$ cat src/rtl/jc_spi_pkg.sv
// Shared types and constants for the jitter-cleaner SPI sequencer.
package jc_spi_pkg;

   typedef enum logic [2:0] {
      IDLE      = 3'd0,
      ARB       = 3'd1,
      ROM_RD    = 3'd2,
      LOAD      = 3'd3,
      ISSUE     = 3'd4,
      WAIT_DONE = 3'd5,
      ADVANCE   = 3'd6,
      SYNC_HI   = 3'd7
   } seq_state_e;

   localparam logic [31:0] END_MARKER   = 32'hFFFF_FFFF;
   localparam logic [31:0] TIMEOUT_DATA = 32'hDEAD_BEEF;

   function automatic logic is_end_marker(input logic [31:0] word);
      return (word == END_MARKER);
   endfunction

endpackage

$ cat src/rtl/rr_arb2.sv
// Two-requester round-robin arbiter (host / sequencer) with a registered last-grant pointer.
module rr_arb2 (
   input  logic clk,
   input  logic rst,
   input  logic req_host,
   input  logic req_seq,
   input  logic update,
   output logic gnt_host,
   output logic gnt_seq
);

   // Set when the host was served last; cleared at reset so the host wins first contention.
   logic last_host_r;

   // Grant decode: contention goes to the side not served last
   always_comb begin
      gnt_host = 1'b0;
      gnt_seq  = 1'b0;
      if (req_host && req_seq) begin
         gnt_host = ~last_host_r;
         gnt_seq  = last_host_r;
      end else begin
         gnt_host = req_host;
         gnt_seq  = req_seq;
      end
   end

   // Last-grant pointer update on every accepted grant
   always_ff @(posedge clk or posedge rst) begin
      if (rst) begin
         last_host_r <= 1'b0;
      end else if (update && (gnt_host || gnt_seq)) begin
         last_host_r <= gnt_host;
      end
   end

endmodule

$ cat src/rtl/jc_spi_sequencer.sv
// Auto-configuration sequencer and host arbiter for the shared jitter-cleaner SPI engine.
// Optional DONE watchdog is built when SPI_CFG_TIMEOUT_EN is defined.
module jc_spi_sequencer
   import jc_spi_pkg::*;
#(
   parameter int  NUM_CHIPS      = 3,
   parameter int  NUM_WORDS      = 16,
   parameter int  SYNC_CYCLES    = 8,
   parameter int  TIMEOUT_CYCLES = 1024,
   localparam int AW             = $clog2(NUM_WORDS)
) (
   input  logic          CLOCK,
   input  logic          RESET,
   input  logic          START,
   input  logic          HOST_REQ,
   input  logic [31:0]   HOST_WORD,
   input  logic [1:0]    HOST_SEL,
   output logic          HOST_ACK,
   output logic [31:0]   HOST_RDATA,
   output logic [AW+1:0] ROM_ADDR,
   input  logic [31:0]   ROM_DATA,
   output logic [31:0]   SPI_WORD,
   input  logic [31:0]   SPI_RDATA,
   output logic [1:0]    SPI_SEL,
   output logic          SPI_GO,
   input  logic          SPI_DONE,
   output logic          SYNC,
   output logic          BUSY,
   output logic          CFG_DONE,
   output logic          ERR
);

   localparam int            SCW       = $clog2(SYNC_CYCLES + 1);
   localparam logic [SCW-1:0] SYNC_LAST = SCW'(SYNC_CYCLES - 1);
   localparam logic [AW-1:0]  IDX_LAST  = AW'(NUM_WORDS - 1);
   localparam logic [1:0]     CHIP_LAST = 2'(NUM_CHIPS - 1);

   seq_state_e     state_r;
   seq_state_e     next_state_s;
   logic [1:0]     chip_r;
   logic [AW-1:0]  index_r;
   logic [SCW-1:0] sync_cnt_r;
   logic           seq_pending_r;
   logic           prog_done_r;
   logic           gnt_host_r;
   logic           marker_r;
   logic           gnt_host_s;
   logic           gnt_seq_s;
   logic           arb_take_s;
   logic           timeout_s;

   logic           host_ack_r;
   logic [31:0]    host_rdata_r;
   logic [AW+1:0]  rom_addr_r;
   logic [31:0]    spi_word_r;
   logic [1:0]     spi_sel_r;
   logic           spi_go_r;
   logic           sync_r;
   logic           busy_r;
   logic           cfg_done_r;

   assign arb_take_s = (state_r == ARB);

   rr_arb2 u_arb (
      .clk      (CLOCK),
      .rst      (RESET),
      .req_host (HOST_REQ),
      .req_seq  (seq_pending_r),
      .update   (arb_take_s),
      .gnt_host (gnt_host_s),
      .gnt_seq  (gnt_seq_s)
   );

`ifdef SPI_CFG_TIMEOUT_EN
   localparam int             WDW     = $clog2(TIMEOUT_CYCLES + 1);
   localparam logic [WDW-1:0] WD_LAST = WDW'(TIMEOUT_CYCLES - 1);

   logic [WDW-1:0] wd_cnt_r;
   logic           err_r;

   assign timeout_s = (state_r == WAIT_DONE) && !SPI_DONE && (wd_cnt_r == WD_LAST);

   // DONE watchdog counter and sticky timeout flag
   always_ff @(posedge CLOCK or posedge RESET) begin
      if (RESET) begin
         wd_cnt_r <= {WDW{1'b0}};
         err_r    <= 1'b0;
      end else begin
         if (state_r == WAIT_DONE) begin
            wd_cnt_r <= wd_cnt_r + WDW'(1);
         end else begin
            wd_cnt_r <= {WDW{1'b0}};
         end
         if ((state_r == IDLE) && START) begin
            err_r <= 1'b0;
         end else if (timeout_s) begin
            err_r <= 1'b1;
         end
      end
   end

   assign ERR = err_r;
`else
   assign timeout_s = 1'b0;
   assign ERR       = 1'b0;
`endif

   // Next-state decode
   always_comb begin
      next_state_s = state_r;
      case (state_r)
         IDLE: begin
            if (START || HOST_REQ) begin
               next_state_s = ARB;
            end else begin
               next_state_s = IDLE;
            end
         end
         ARB: begin
            if (gnt_host_s) begin
               next_state_s = LOAD;
            end else if (gnt_seq_s) begin
               next_state_s = ROM_RD;
            end else if (prog_done_r) begin
               next_state_s = SYNC_HI;
            end else begin
               next_state_s = IDLE;
            end
         end
         ROM_RD: next_state_s = LOAD;
         LOAD: begin
            // An end-of-list word is never issued; it only forces a chip advance.
            if (!gnt_host_r && is_end_marker(ROM_DATA)) begin
               next_state_s = ADVANCE;
            end else begin
               next_state_s = ISSUE;
            end
         end
         ISSUE: next_state_s = WAIT_DONE;
         WAIT_DONE: begin
            if (SPI_DONE) begin
               next_state_s = ADVANCE;
            end else if (timeout_s) begin
               if (gnt_host_r) begin
                  next_state_s = ADVANCE;
               end else begin
                  next_state_s = IDLE;
               end
            end else begin
               next_state_s = WAIT_DONE;
            end
         end
         ADVANCE: next_state_s = ARB;
         SYNC_HI: begin
            if (sync_cnt_r == SYNC_LAST) begin
               next_state_s = IDLE;
            end else begin
               next_state_s = SYNC_HI;
            end
         end
         default: next_state_s = IDLE;
      endcase
   end

   // State register, sequencing counters and registered outputs
   always_ff @(posedge CLOCK or posedge RESET) begin
      if (RESET) begin
         state_r       <= IDLE;
         chip_r        <= 2'd0;
         index_r       <= {AW{1'b0}};
         sync_cnt_r    <= {SCW{1'b0}};
         seq_pending_r <= 1'b0;
         prog_done_r   <= 1'b0;
         gnt_host_r    <= 1'b0;
         marker_r      <= 1'b0;
         host_ack_r    <= 1'b0;
         host_rdata_r  <= 32'h0000_0000;
         rom_addr_r    <= {(AW+2){1'b0}};
         spi_word_r    <= 32'h0000_0000;
         spi_sel_r     <= 2'd0;
         spi_go_r      <= 1'b0;
         sync_r        <= 1'b0;
         busy_r        <= 1'b0;
         cfg_done_r    <= 1'b0;
      end else begin
         state_r    <= next_state_s;
         busy_r     <= (next_state_s != IDLE);
         spi_go_r   <= (next_state_s == ISSUE);
         sync_r     <= (next_state_s == SYNC_HI);
         host_ack_r <= 1'b0;
         case (state_r)
            IDLE: begin
               if (START) begin
                  seq_pending_r <= 1'b1;
                  prog_done_r   <= 1'b0;
                  cfg_done_r    <= 1'b0;
                  chip_r        <= 2'd0;
                  index_r       <= {AW{1'b0}};
               end
            end
            ARB: begin
               if (gnt_host_s || gnt_seq_s) begin
                  gnt_host_r <= gnt_host_s;
               end
               if (gnt_seq_s) begin
                  rom_addr_r <= {chip_r, index_r};
               end
            end
            LOAD: begin
               if (gnt_host_r) begin
                  spi_word_r <= HOST_WORD;
                  spi_sel_r  <= HOST_SEL;
                  marker_r   <= 1'b0;
               end else if (is_end_marker(ROM_DATA)) begin
                  marker_r   <= 1'b1;
               end else begin
                  spi_word_r <= ROM_DATA;
                  spi_sel_r  <= chip_r;
                  marker_r   <= 1'b0;
               end
            end
            WAIT_DONE: begin
               if (SPI_DONE) begin
                  if (gnt_host_r) begin
                     host_ack_r   <= 1'b1;
                     host_rdata_r <= SPI_RDATA;
                  end
               end else if (timeout_s) begin
                  if (gnt_host_r) begin
                     host_ack_r   <= 1'b1;
                     host_rdata_r <= TIMEOUT_DATA;
                  end else begin
                     seq_pending_r <= 1'b0;
                     chip_r        <= 2'd0;
                     index_r       <= {AW{1'b0}};
                  end
               end
            end
            ADVANCE: begin
               if (!gnt_host_r) begin
                  marker_r <= 1'b0;
                  if (marker_r || (index_r == IDX_LAST)) begin
                     index_r <= {AW{1'b0}};
                     if (chip_r == CHIP_LAST) begin
                        chip_r        <= 2'd0;
                        seq_pending_r <= 1'b0;
                        prog_done_r   <= 1'b1;
                     end else begin
                        chip_r <= chip_r + 2'd1;
                     end
                  end else begin
                     index_r <= index_r + AW'(1);
                  end
               end
            end
            SYNC_HI: begin
               if (sync_cnt_r == SYNC_LAST) begin
                  sync_cnt_r  <= {SCW{1'b0}};
                  cfg_done_r  <= 1'b1;
                  prog_done_r <= 1'b0;
               end else begin
                  sync_cnt_r <= sync_cnt_r + SCW'(1);
               end
            end
            default: begin
               sync_cnt_r <= {SCW{1'b0}};
            end
         endcase
      end
   end

   assign HOST_ACK   = host_ack_r;
   assign HOST_RDATA = host_rdata_r;
   assign ROM_ADDR   = rom_addr_r;
   assign SPI_WORD   = spi_word_r;
   assign SPI_SEL    = spi_sel_r;
   assign SPI_GO     = spi_go_r;
   assign SYNC       = sync_r;
   assign BUSY       = busy_r;
   assign CFG_DONE   = cfg_done_r;

endmodule

$ cat config.mk
export PLATFORM = asap7
export DESIGN_NAME = jc_spi_sequencer
export DESIGN_NICKNAME = d
export VERILOG_FILES = /design/src/rtl/jc_spi_pkg.sv /design/src/rtl/rr_arb2.sv /design/src/rtl/jc_spi_sequencer.sv
export SDC_FILE = /design/constraint.sdc
export NUM_CORES = 1
export LEC_CHECK = 0
export BUFFER_PORTS_ARGS = -buffer_cell BUFx2_ASAP7_75t_R
export CORE_AREA = 1 1 12.8 13
export CORNER = BC
export DETAILED_ROUTE_END_ITERATION = 16
export DIE_AREA = 0 0 13.8 14
export PLACE_DENSITY = 0.8
export SYNTH_ARGS = -nofsm -noshare
export SYNTH_HDL_FRONTEND = slang
export SYNTH_SLANG_ARGS = --single-unit
$ cat constraint.sdc
# times in ps, capacitances in fF
create_clock -name CLOCK -period 270 [get_ports CLOCK]
set_input_delay 40.5 -clock CLOCK [delete_from_list [all_inputs] [get_ports CLOCK]]
set_output_delay 40.5 -clock CLOCK [all_outputs]
set_load 1 [all_outputs]
==> results of run 1 <==
-- registers in the layout (all words and copies together), names as in the netlist --
register           cells
HOST_RDATA            32
SPI_WORD              32
ROM_ADDR               6
index_r                4
sync_cnt_r             4
state_r                3
SPI_SEL                2
chip_r                 2
BUSY                   1
CFG_DONE               1
HOST_ACK               1
SPI_GO                 1
SYNC                   1
marker_r               1
prog_done_r            1
seq_pending_r          1
u_arb.last_host_r      1
-- worst min-delay path, cell delays in order --
cell and delay (ps):
BUFx2 10, OR2x2 15, OA21x2 11
-- layer usage --
| metal | up-vias | track usage (%) | wire, µm |
|---|---|---|---|
| M1 | 2113 | - | - |
| M2 | 2901 | 22.8 | 553 |
| M3 | 442 | 20.1 | 756 |
| M4 | 115 | 2.97 | 179 |
| M5 | 0 | 4.67 | 114 |
| M6 | 0 | 0 | 0 |
| M7 | - | 0 | 0 |
-- kinds of logic after synthesis --
family,share of synthesized area (%)
buffers and inverters,11.2
other,0.122
XOR/XNOR,0.446
adder cells (fa/ha/maj),0.182
AO/OA/AOI/OAI,21.4
flip-flops,49.5
AND/OR/NAND/NOR,17.2
-- final cells by class --
class | count | area, µm²
well taps | 88 | 2.57
multi-input cells | 274 | 28.2
tie cells | 95 | 4.16
flip-flops and latches | 94 | 35.6
repair buffers | 191 | 14.3
clock inverters | 4 | 0.350
fillers | 729 | 47.7
inverters | 127 | 5.58
clock buffers | 12 | 1.40
-- final timing paths --
| kind | from | end | slack, ps | cells past startpoint |
|---|---|---|---|---|
| max | state_r[2]$_DFF_PP0_ | SPI_WORD[3]$_DFFE_PP0P_ | 52 | 4 |
| min | SPI_RDATA[22] | HOST_RDATA[22]$_DFFE_PP0P_ | 13 | 3 |
| max reg2reg | state_r[2]$_DFF_PP0_ | SPI_WORD[3]$_DFFE_PP0P_ | 52 | 4 |
| min reg2reg | sync_cnt_r[3]$_DFFE_PP0N_ | sync_cnt_r[3]$_DFFE_PP0N_ | 38 | 1 |
| max in group asynchronous | RESET | HOST_RDATA[3]$_DFFE_PP0P_ | 180 | 3 |
| min in group asynchronous | RESET | HOST_RDATA[22]$_DFFE_PP0P_ | 15 | 2 |
-- stage by stage --
| stage | worst slack (ps) | util, % | hold WS [ps] | instances |
|---|---|---|---|---|
| 4_1_cts | 55.5 | 65.9 | 12.8 | 885 |
| 2_1_floorplan | 57.6 | - | 36.1 | 615 |
| 6_report | 51.6 | 65.9 | 13.1 | 885 |
| 3_5_place_dp | 53.0 | 64.6 | 37.8 | 869 |
| 5_1_grt | 47.4 | 65.9 | 11.4 | 885 |
| 3_3_place_gp | 55.7 | 64.6 | 38.4 | 869 |
-- layout by cell type, fill, tap and decap left out, drive strengths merged --
| master | n |
|---|---|
| AND3 | 7 |
| OAI21 | 5 |
| AOI211 | 1 |
| AND5 | 4 |
| TIEHI | 94 |
| BUF | 203 |
| AO21 | 8 |
| AOI22 | 2 |
| TIELO | 1 |
| OR5 | 2 |
| NAND2 | 43 |
| AND2 | 8 |
| MAJ | 1 |
| AND4 | 10 |
| NOR2 | 4 |
| INV | 131 |
| OA21 | 44 |
| AOI21 | 37 |
| OA33 | 1 |
| OR4 | 3 |
| AO32 | 2 |
| OR3 | 15 |
| XNOR2 | 2 |
| OR2 | 37 |
| OA211 | 37 |
| AO22 | 1 |
| DFFASRHQN | 94 |
-- power breakdown --
part / switching, mW / internal [mW]
Combinational: 0.605 / 0.625
Sequential: 0.166 / 0.891
Clock: 0.175 / 0.136
==> results by group, run 1 <==
Synthesis
  – Synth area leaders: DFFASRHQNx1, INVx1, OA21x2
  – Synth Cell Area: 72.0 µm²
  – Post-synth ARST share: 100%
  – Area leader, netlist: DFFASRHQNx1
  – YS warnings: 1
  – Sequential area share after synthesis: 49.5%
  – Post-synth top cells: INVx1, DFFASRHQNx1, OA21x2
  – Top cell type's share of synthesized area: 49.5%
  – Unique cell type count in the Yosys netlist: 32
  – Synthesized instance count: 522
  – Synth Flop Type: DFFASRHQNx1
  – Most instantiated library cell after synthesis: INVx1
  – Mapped Avg Cell Area: 0.138 µm²
  – Seq cells post-synth: 94

Clock tree
  – Clock sink count: 94
  – Post-CTS Setup Bufs: 0
  – Num CTS Buffers: 9
  – H-tree levels: 3
  – CTS root buf: BUFx4
  – Clock slew at reported path FFs: 22 ps
  – Max clock buf depth: 2
  – # resized after CTS: 0
  – Hold_buf cts: 0
  – Clock latency at the later pin of the worst-skew pair: 50 ps
  – CTS tree: done

Drt
  – First-pass DRT Iterations: 4
  – Vias post-DR: 5571
  – Via/cell ratio: 6.29
  – Wirelength per Cell: 1.81 µm
  – Initial DRC Count: 92
  – Routed Antenna Nets: 0
  – Wirelength, routed: 1600 µm
  – DRC violations left: 0

Final layout
  – Share of layout cells above drive strength 1: 42.8%
  – Final Instance Area: 92.1 µm²
  – Ant diodes: 0
  – P&R area growth vs syn: 28.0%
  – Nets: 895

Die
  – Die width: 13.8 µm
  – Floorplan core area: 140 µm²
  – Row cnt: 44
  – Num ports: 181
  – Initial Utilization: 51.5%
  – Die area: 193 µm²
  – Die height: 14 µm

Place
  – DP HPWL: 1300 µm
  – Placed cell area: 90.4 µm²
  – Port buffer count: 179
  – GPL Wtd Cong: 0.566

STA
  – Slew @ Worst Pin: 123 ps
  – Unrepaired setup endpoints after global routing: false
  – Min Clock Period, post-route: 218 ps
  – Crit share post-route: 80.9%
  – Final Setup Violations: 0
  – Pins Over Slew Limit: 0
  – Highest clock rate: 4580 MHz
  – TNS Setup: 0 ps
  – Final hold viol count: 0
  – Skew final: 3.92 ps
  – Relative slew margins: 61.6%

Worst setup path
  – Crit path max-delay family: flip-flops
  – CP bufs+invs: 1
  – Crit Path Class: reg -> reg
  – Crit-path cells: AND3x1 -> BUFx3 -> OA211x2 -> AOI21x1
  – Critical Path Slowest Stage Cell: DFFASRHQNx1
  – Crit path required time: 304 ps
  – Slowest stage delay, CP: 72 ps
  – WP data arrival: 252 ps
  – Critical Path Fanout Max: 21
  – Setup crit start kind: flip-flop
  – Setup crit end kind: flip-flop

Power and ir drop
  – P per Cell Area: 28200 nW/µm²
  – Leak: 46.8 nW
  – VDD IR max: 7.09 mV
  – Pwr Total: 2.60 mW

Global route
  – GRT overflow: 0
  – Vias in the first global route: 5242
  – Largest net degree at the start of global routing: 38
  – GR Util All Layers: 10.2%
  – First-pass GRT wire length: 2540 µm

Status
  – Status: completed

Worst hold path
  – Worst Hold Class: in -> reg

Flow run
  – Max-cap violation count: 0
No activity file was read; power rests on OpenSTA's default activity.
==> run 2, diff against run 1 <==
--- a/config.mk
+++ b/config.mk
@@ -6,11 +6,11 @@
 export NUM_CORES = 1
 export LEC_CHECK = 0
 export BUFFER_PORTS_ARGS = -buffer_cell BUFx2_ASAP7_75t_R
-export CORE_AREA = 1 1 12.8 13
+export CORE_AREA = 1 1 13.5 13.7
 export CORNER = BC
 export DETAILED_ROUTE_END_ITERATION = 16
-export DIE_AREA = 0 0 13.8 14
-export PLACE_DENSITY = 0.8
+export DIE_AREA = 0 0 14.5 14.7
+export PLACE_DENSITY = 0.75
 export SYNTH_ARGS = -nofsm -noshare
 export SYNTH_HDL_FRONTEND = slang
 export SYNTH_SLANG_ARGS = --single-unit
==> constraint.sdc (replaced) <==
# times in ps, capacitances in fF
create_clock -name CLOCK -period 190 [get_ports CLOCK]
set_input_delay 28.5 -clock CLOCK [delete_from_list [all_inputs] [get_ports CLOCK]]
set_output_delay 28.5 -clock CLOCK [all_outputs]
set_load 1 [all_outputs]
==> results by group, run 2 (same netlist as run 1, synthesis figures left out) <==
Status
  – Status: completed

STA
  – Relative slew margins: 79.5%
  – Post-route worst setup slack: 4.86 ps
  – Pins Over Slew Limit: 0
  – Crit share post-route: 97.4%
  – Final Setup Violations: 0
  – Hold_ws: 2.79 ps
  – Unrepaired setup endpoints after global routing: false
  – Final hold viol count: 0
  – Skew final: 3.09 ps
  – Highest clock rate: 5400 MHz
  – Slew @ Worst Pin: 65.6 ps
  – TNS Setup: 0 ps
  – Min Clock Period, post-route: 185 ps

Place
  – Port buffer count: 179
  – GPL Wtd Cong: 0.584
  – Pre-CTS WS: -3.22 ps
  – DP HPWL: 1350 µm
  – Post-Place Cells: 892

Global route
  – Largest net degree at the start of global routing: 53
  – GR Util All Layers: 9.61%
  – First-pass GRT wire length: 2620 µm
  – Vias in the first global route: 5419
  – GRT overflow: 0

Clock tree
  – Clock slew at reported path FFs: 20 ps
  – Max clock buf depth: 2
  – CTS tree: done
  – H-tree levels: 3
  – Clock sink count: 94
  – CTS root buf: BUFx4
  – Clock latency at the later pin of the worst-skew pair: 48 ps
  – Num CTS Buffers: 9

Drt
  – Vias post-DR: 5618
  – M4 Wirelength: 141 µm
  – Initial DRC Count: 137
  – Via/cell ratio: 6.14
  – Wirelength, routed: 1670 µm
  – Wirelength per Cell: 1.82 µm
  – First-pass DRT Iterations: 4
  – WL M2: 615 µm
  – M3 WL: 808 µm
  – Routed Antenna Nets: 0
  – DRC violations left: 0

Worst setup path
  – Slowest stage delay, CP: 54 ps
  – Crit path required time: 225 ps
  – Critical Path Slowest Stage Cell: DFFASRHQNx1
  – Crit Path Class: reg -> reg
  – WP data arrival: 220 ps
  – Setup crit start kind: flip-flop
  – Crit-path cells: BUFx3 -> INVx2 -> BUFx6f -> NAND2x1 -> OA211x2 -> AOI21x1
  – Setup crit end kind: flip-flop
  – Critical Path Fanout Max: 27

Final layout
  – Fill count: 843
  – Post-Layout Cell Count: 915
  – Ant diodes: 0
  – Nets: 922
  – Share of layout cells above drive strength 1: 44.7%
  – Most common cell after layout, fill and taps aside: BUFx2
  – Area of the multi-input gates: 28.2 µm²
  – Register Area: 35.6 µm²
  – P&R area growth vs syn: 31.7%
  – Leading cell types in the layout, fill and taps excluded: BUFx2, INVx1, DFFASRHQNx1, TIEHIx1, OA21x2

Power and ir drop
  – P per Cell Area: 40300 nW/µm²
  – Leak: 49.4 nW
  – VDD IR max: 9.27 mV

Die
  – Num ports: 181
  – Floorplan core area: 155 µm²
  – Row cnt: 46
  – Die area: 213 µm²
  – Die width: 14.5 µm
  – Die height: 14.7 µm
  – Initial Utilization: 46.5%

Flow run
  – Max-cap violation count: 0

Worst hold path
  – Worst Hold Class: in -> reg
run 2: cell count changes in the layout (fill, tap and decap cells not counted), moves of 2 or more:
cell | before | now
BUFx2 | 180 | 186
BUFx8 | 1 | 3
BUFx6f | 3 | 6
BUFx3 | 9 | 26
INVx5 | 2 | 0
run 2: stage by stage:
| step | instance area (µm²) | power, mW | utilization, % |
|---|---|---|---|
| after floorplan | 76.1 | 2.77 | - |
| after global placement | 92.3 | 3.34 | 59.6 |
| after detailed placement | 92.3 | 3.37 | 59.6 |
| after CTS | 94.3 | 3.83 | 60.9 |
| after global routing | 94.8 | 3.96 | 61.2 |
| final | 94.8 | 3.82 | 61.2 |
run 2: final timing paths:
path                                                from  cells after the start                         end  slack (ps)
max in group asynchronous                          RESET                      5  HOST_RDATA[29]$_DFFE_PP0P_         118
max reg2reg                u_arb.last_host_r$_DFFE_PP0P_                      6    SPI_WORD[21]$_DFFE_PP0P_           5
min                                        SPI_RDATA[21]                      3  HOST_RDATA[21]$_DFFE_PP0P_           3
max                        u_arb.last_host_r$_DFFE_PP0P_                      6    SPI_WORD[21]$_DFFE_PP0P_           5
min reg2reg                    sync_cnt_r[3]$_DFFE_PP0N_                      1   sync_cnt_r[3]$_DFFE_PP0N_          39
min in group asynchronous                          RESET                      4     ROM_ADDR[1]$_DFFE_PP0P_          12
run 2: worst max-delay path: cells and delay by family, from the launching register on:
kind / cells / cell delay (ps)
simple gates: 1 / 8
compound gates: 2 / 38
flops: 1 / 54
buf+inv: 3 / 63
run 2: cell type report:
class | count | share of cell area (%)
tap | 92 | 2.83
tie | 95 | 4.38
clock buffer | 13 | 1.77
inverter | 127 | 5.91
clock inverter | 2 | 0.169
multi-input combinational | 274 | 29.7
timing repair buffer | 218 | 17.6
sequential | 94 | 37.6
run 2: timing repair:
action,4_1_cts,5_1_grt
resized for setup,0,1
setup endpoints to repair,37,22
endpoints found under the hold margin,14,14
setup buffers,1,0
hold buffers,1,6
run 2: report_power, final:
| part | switching, mW | internal [mW] | total, mW |
|---|---|---|---|
| logic | 0.912 | 0.969 | 1.88 |
| registers | 0.206 | 1.27 | 1.47 |
| clock network | 0.242 | 0.225 | 0.467 |
| total | 1.36 | 2.46 | 3.82 |
run 2: layer usage:
layer | track usage [%] | vias to the layer above | share of wire [%]
M2 | 21.1 | 2968 | 37
M3 | 19.2 | 376 | 48
M4 | 2.55 | 108 | 8.5
M5 | 4.35 | 0 | 6.2
M7 | 0 | - | 0
M6 | 0 | 0 | 0
M1 | - | 2166 | -
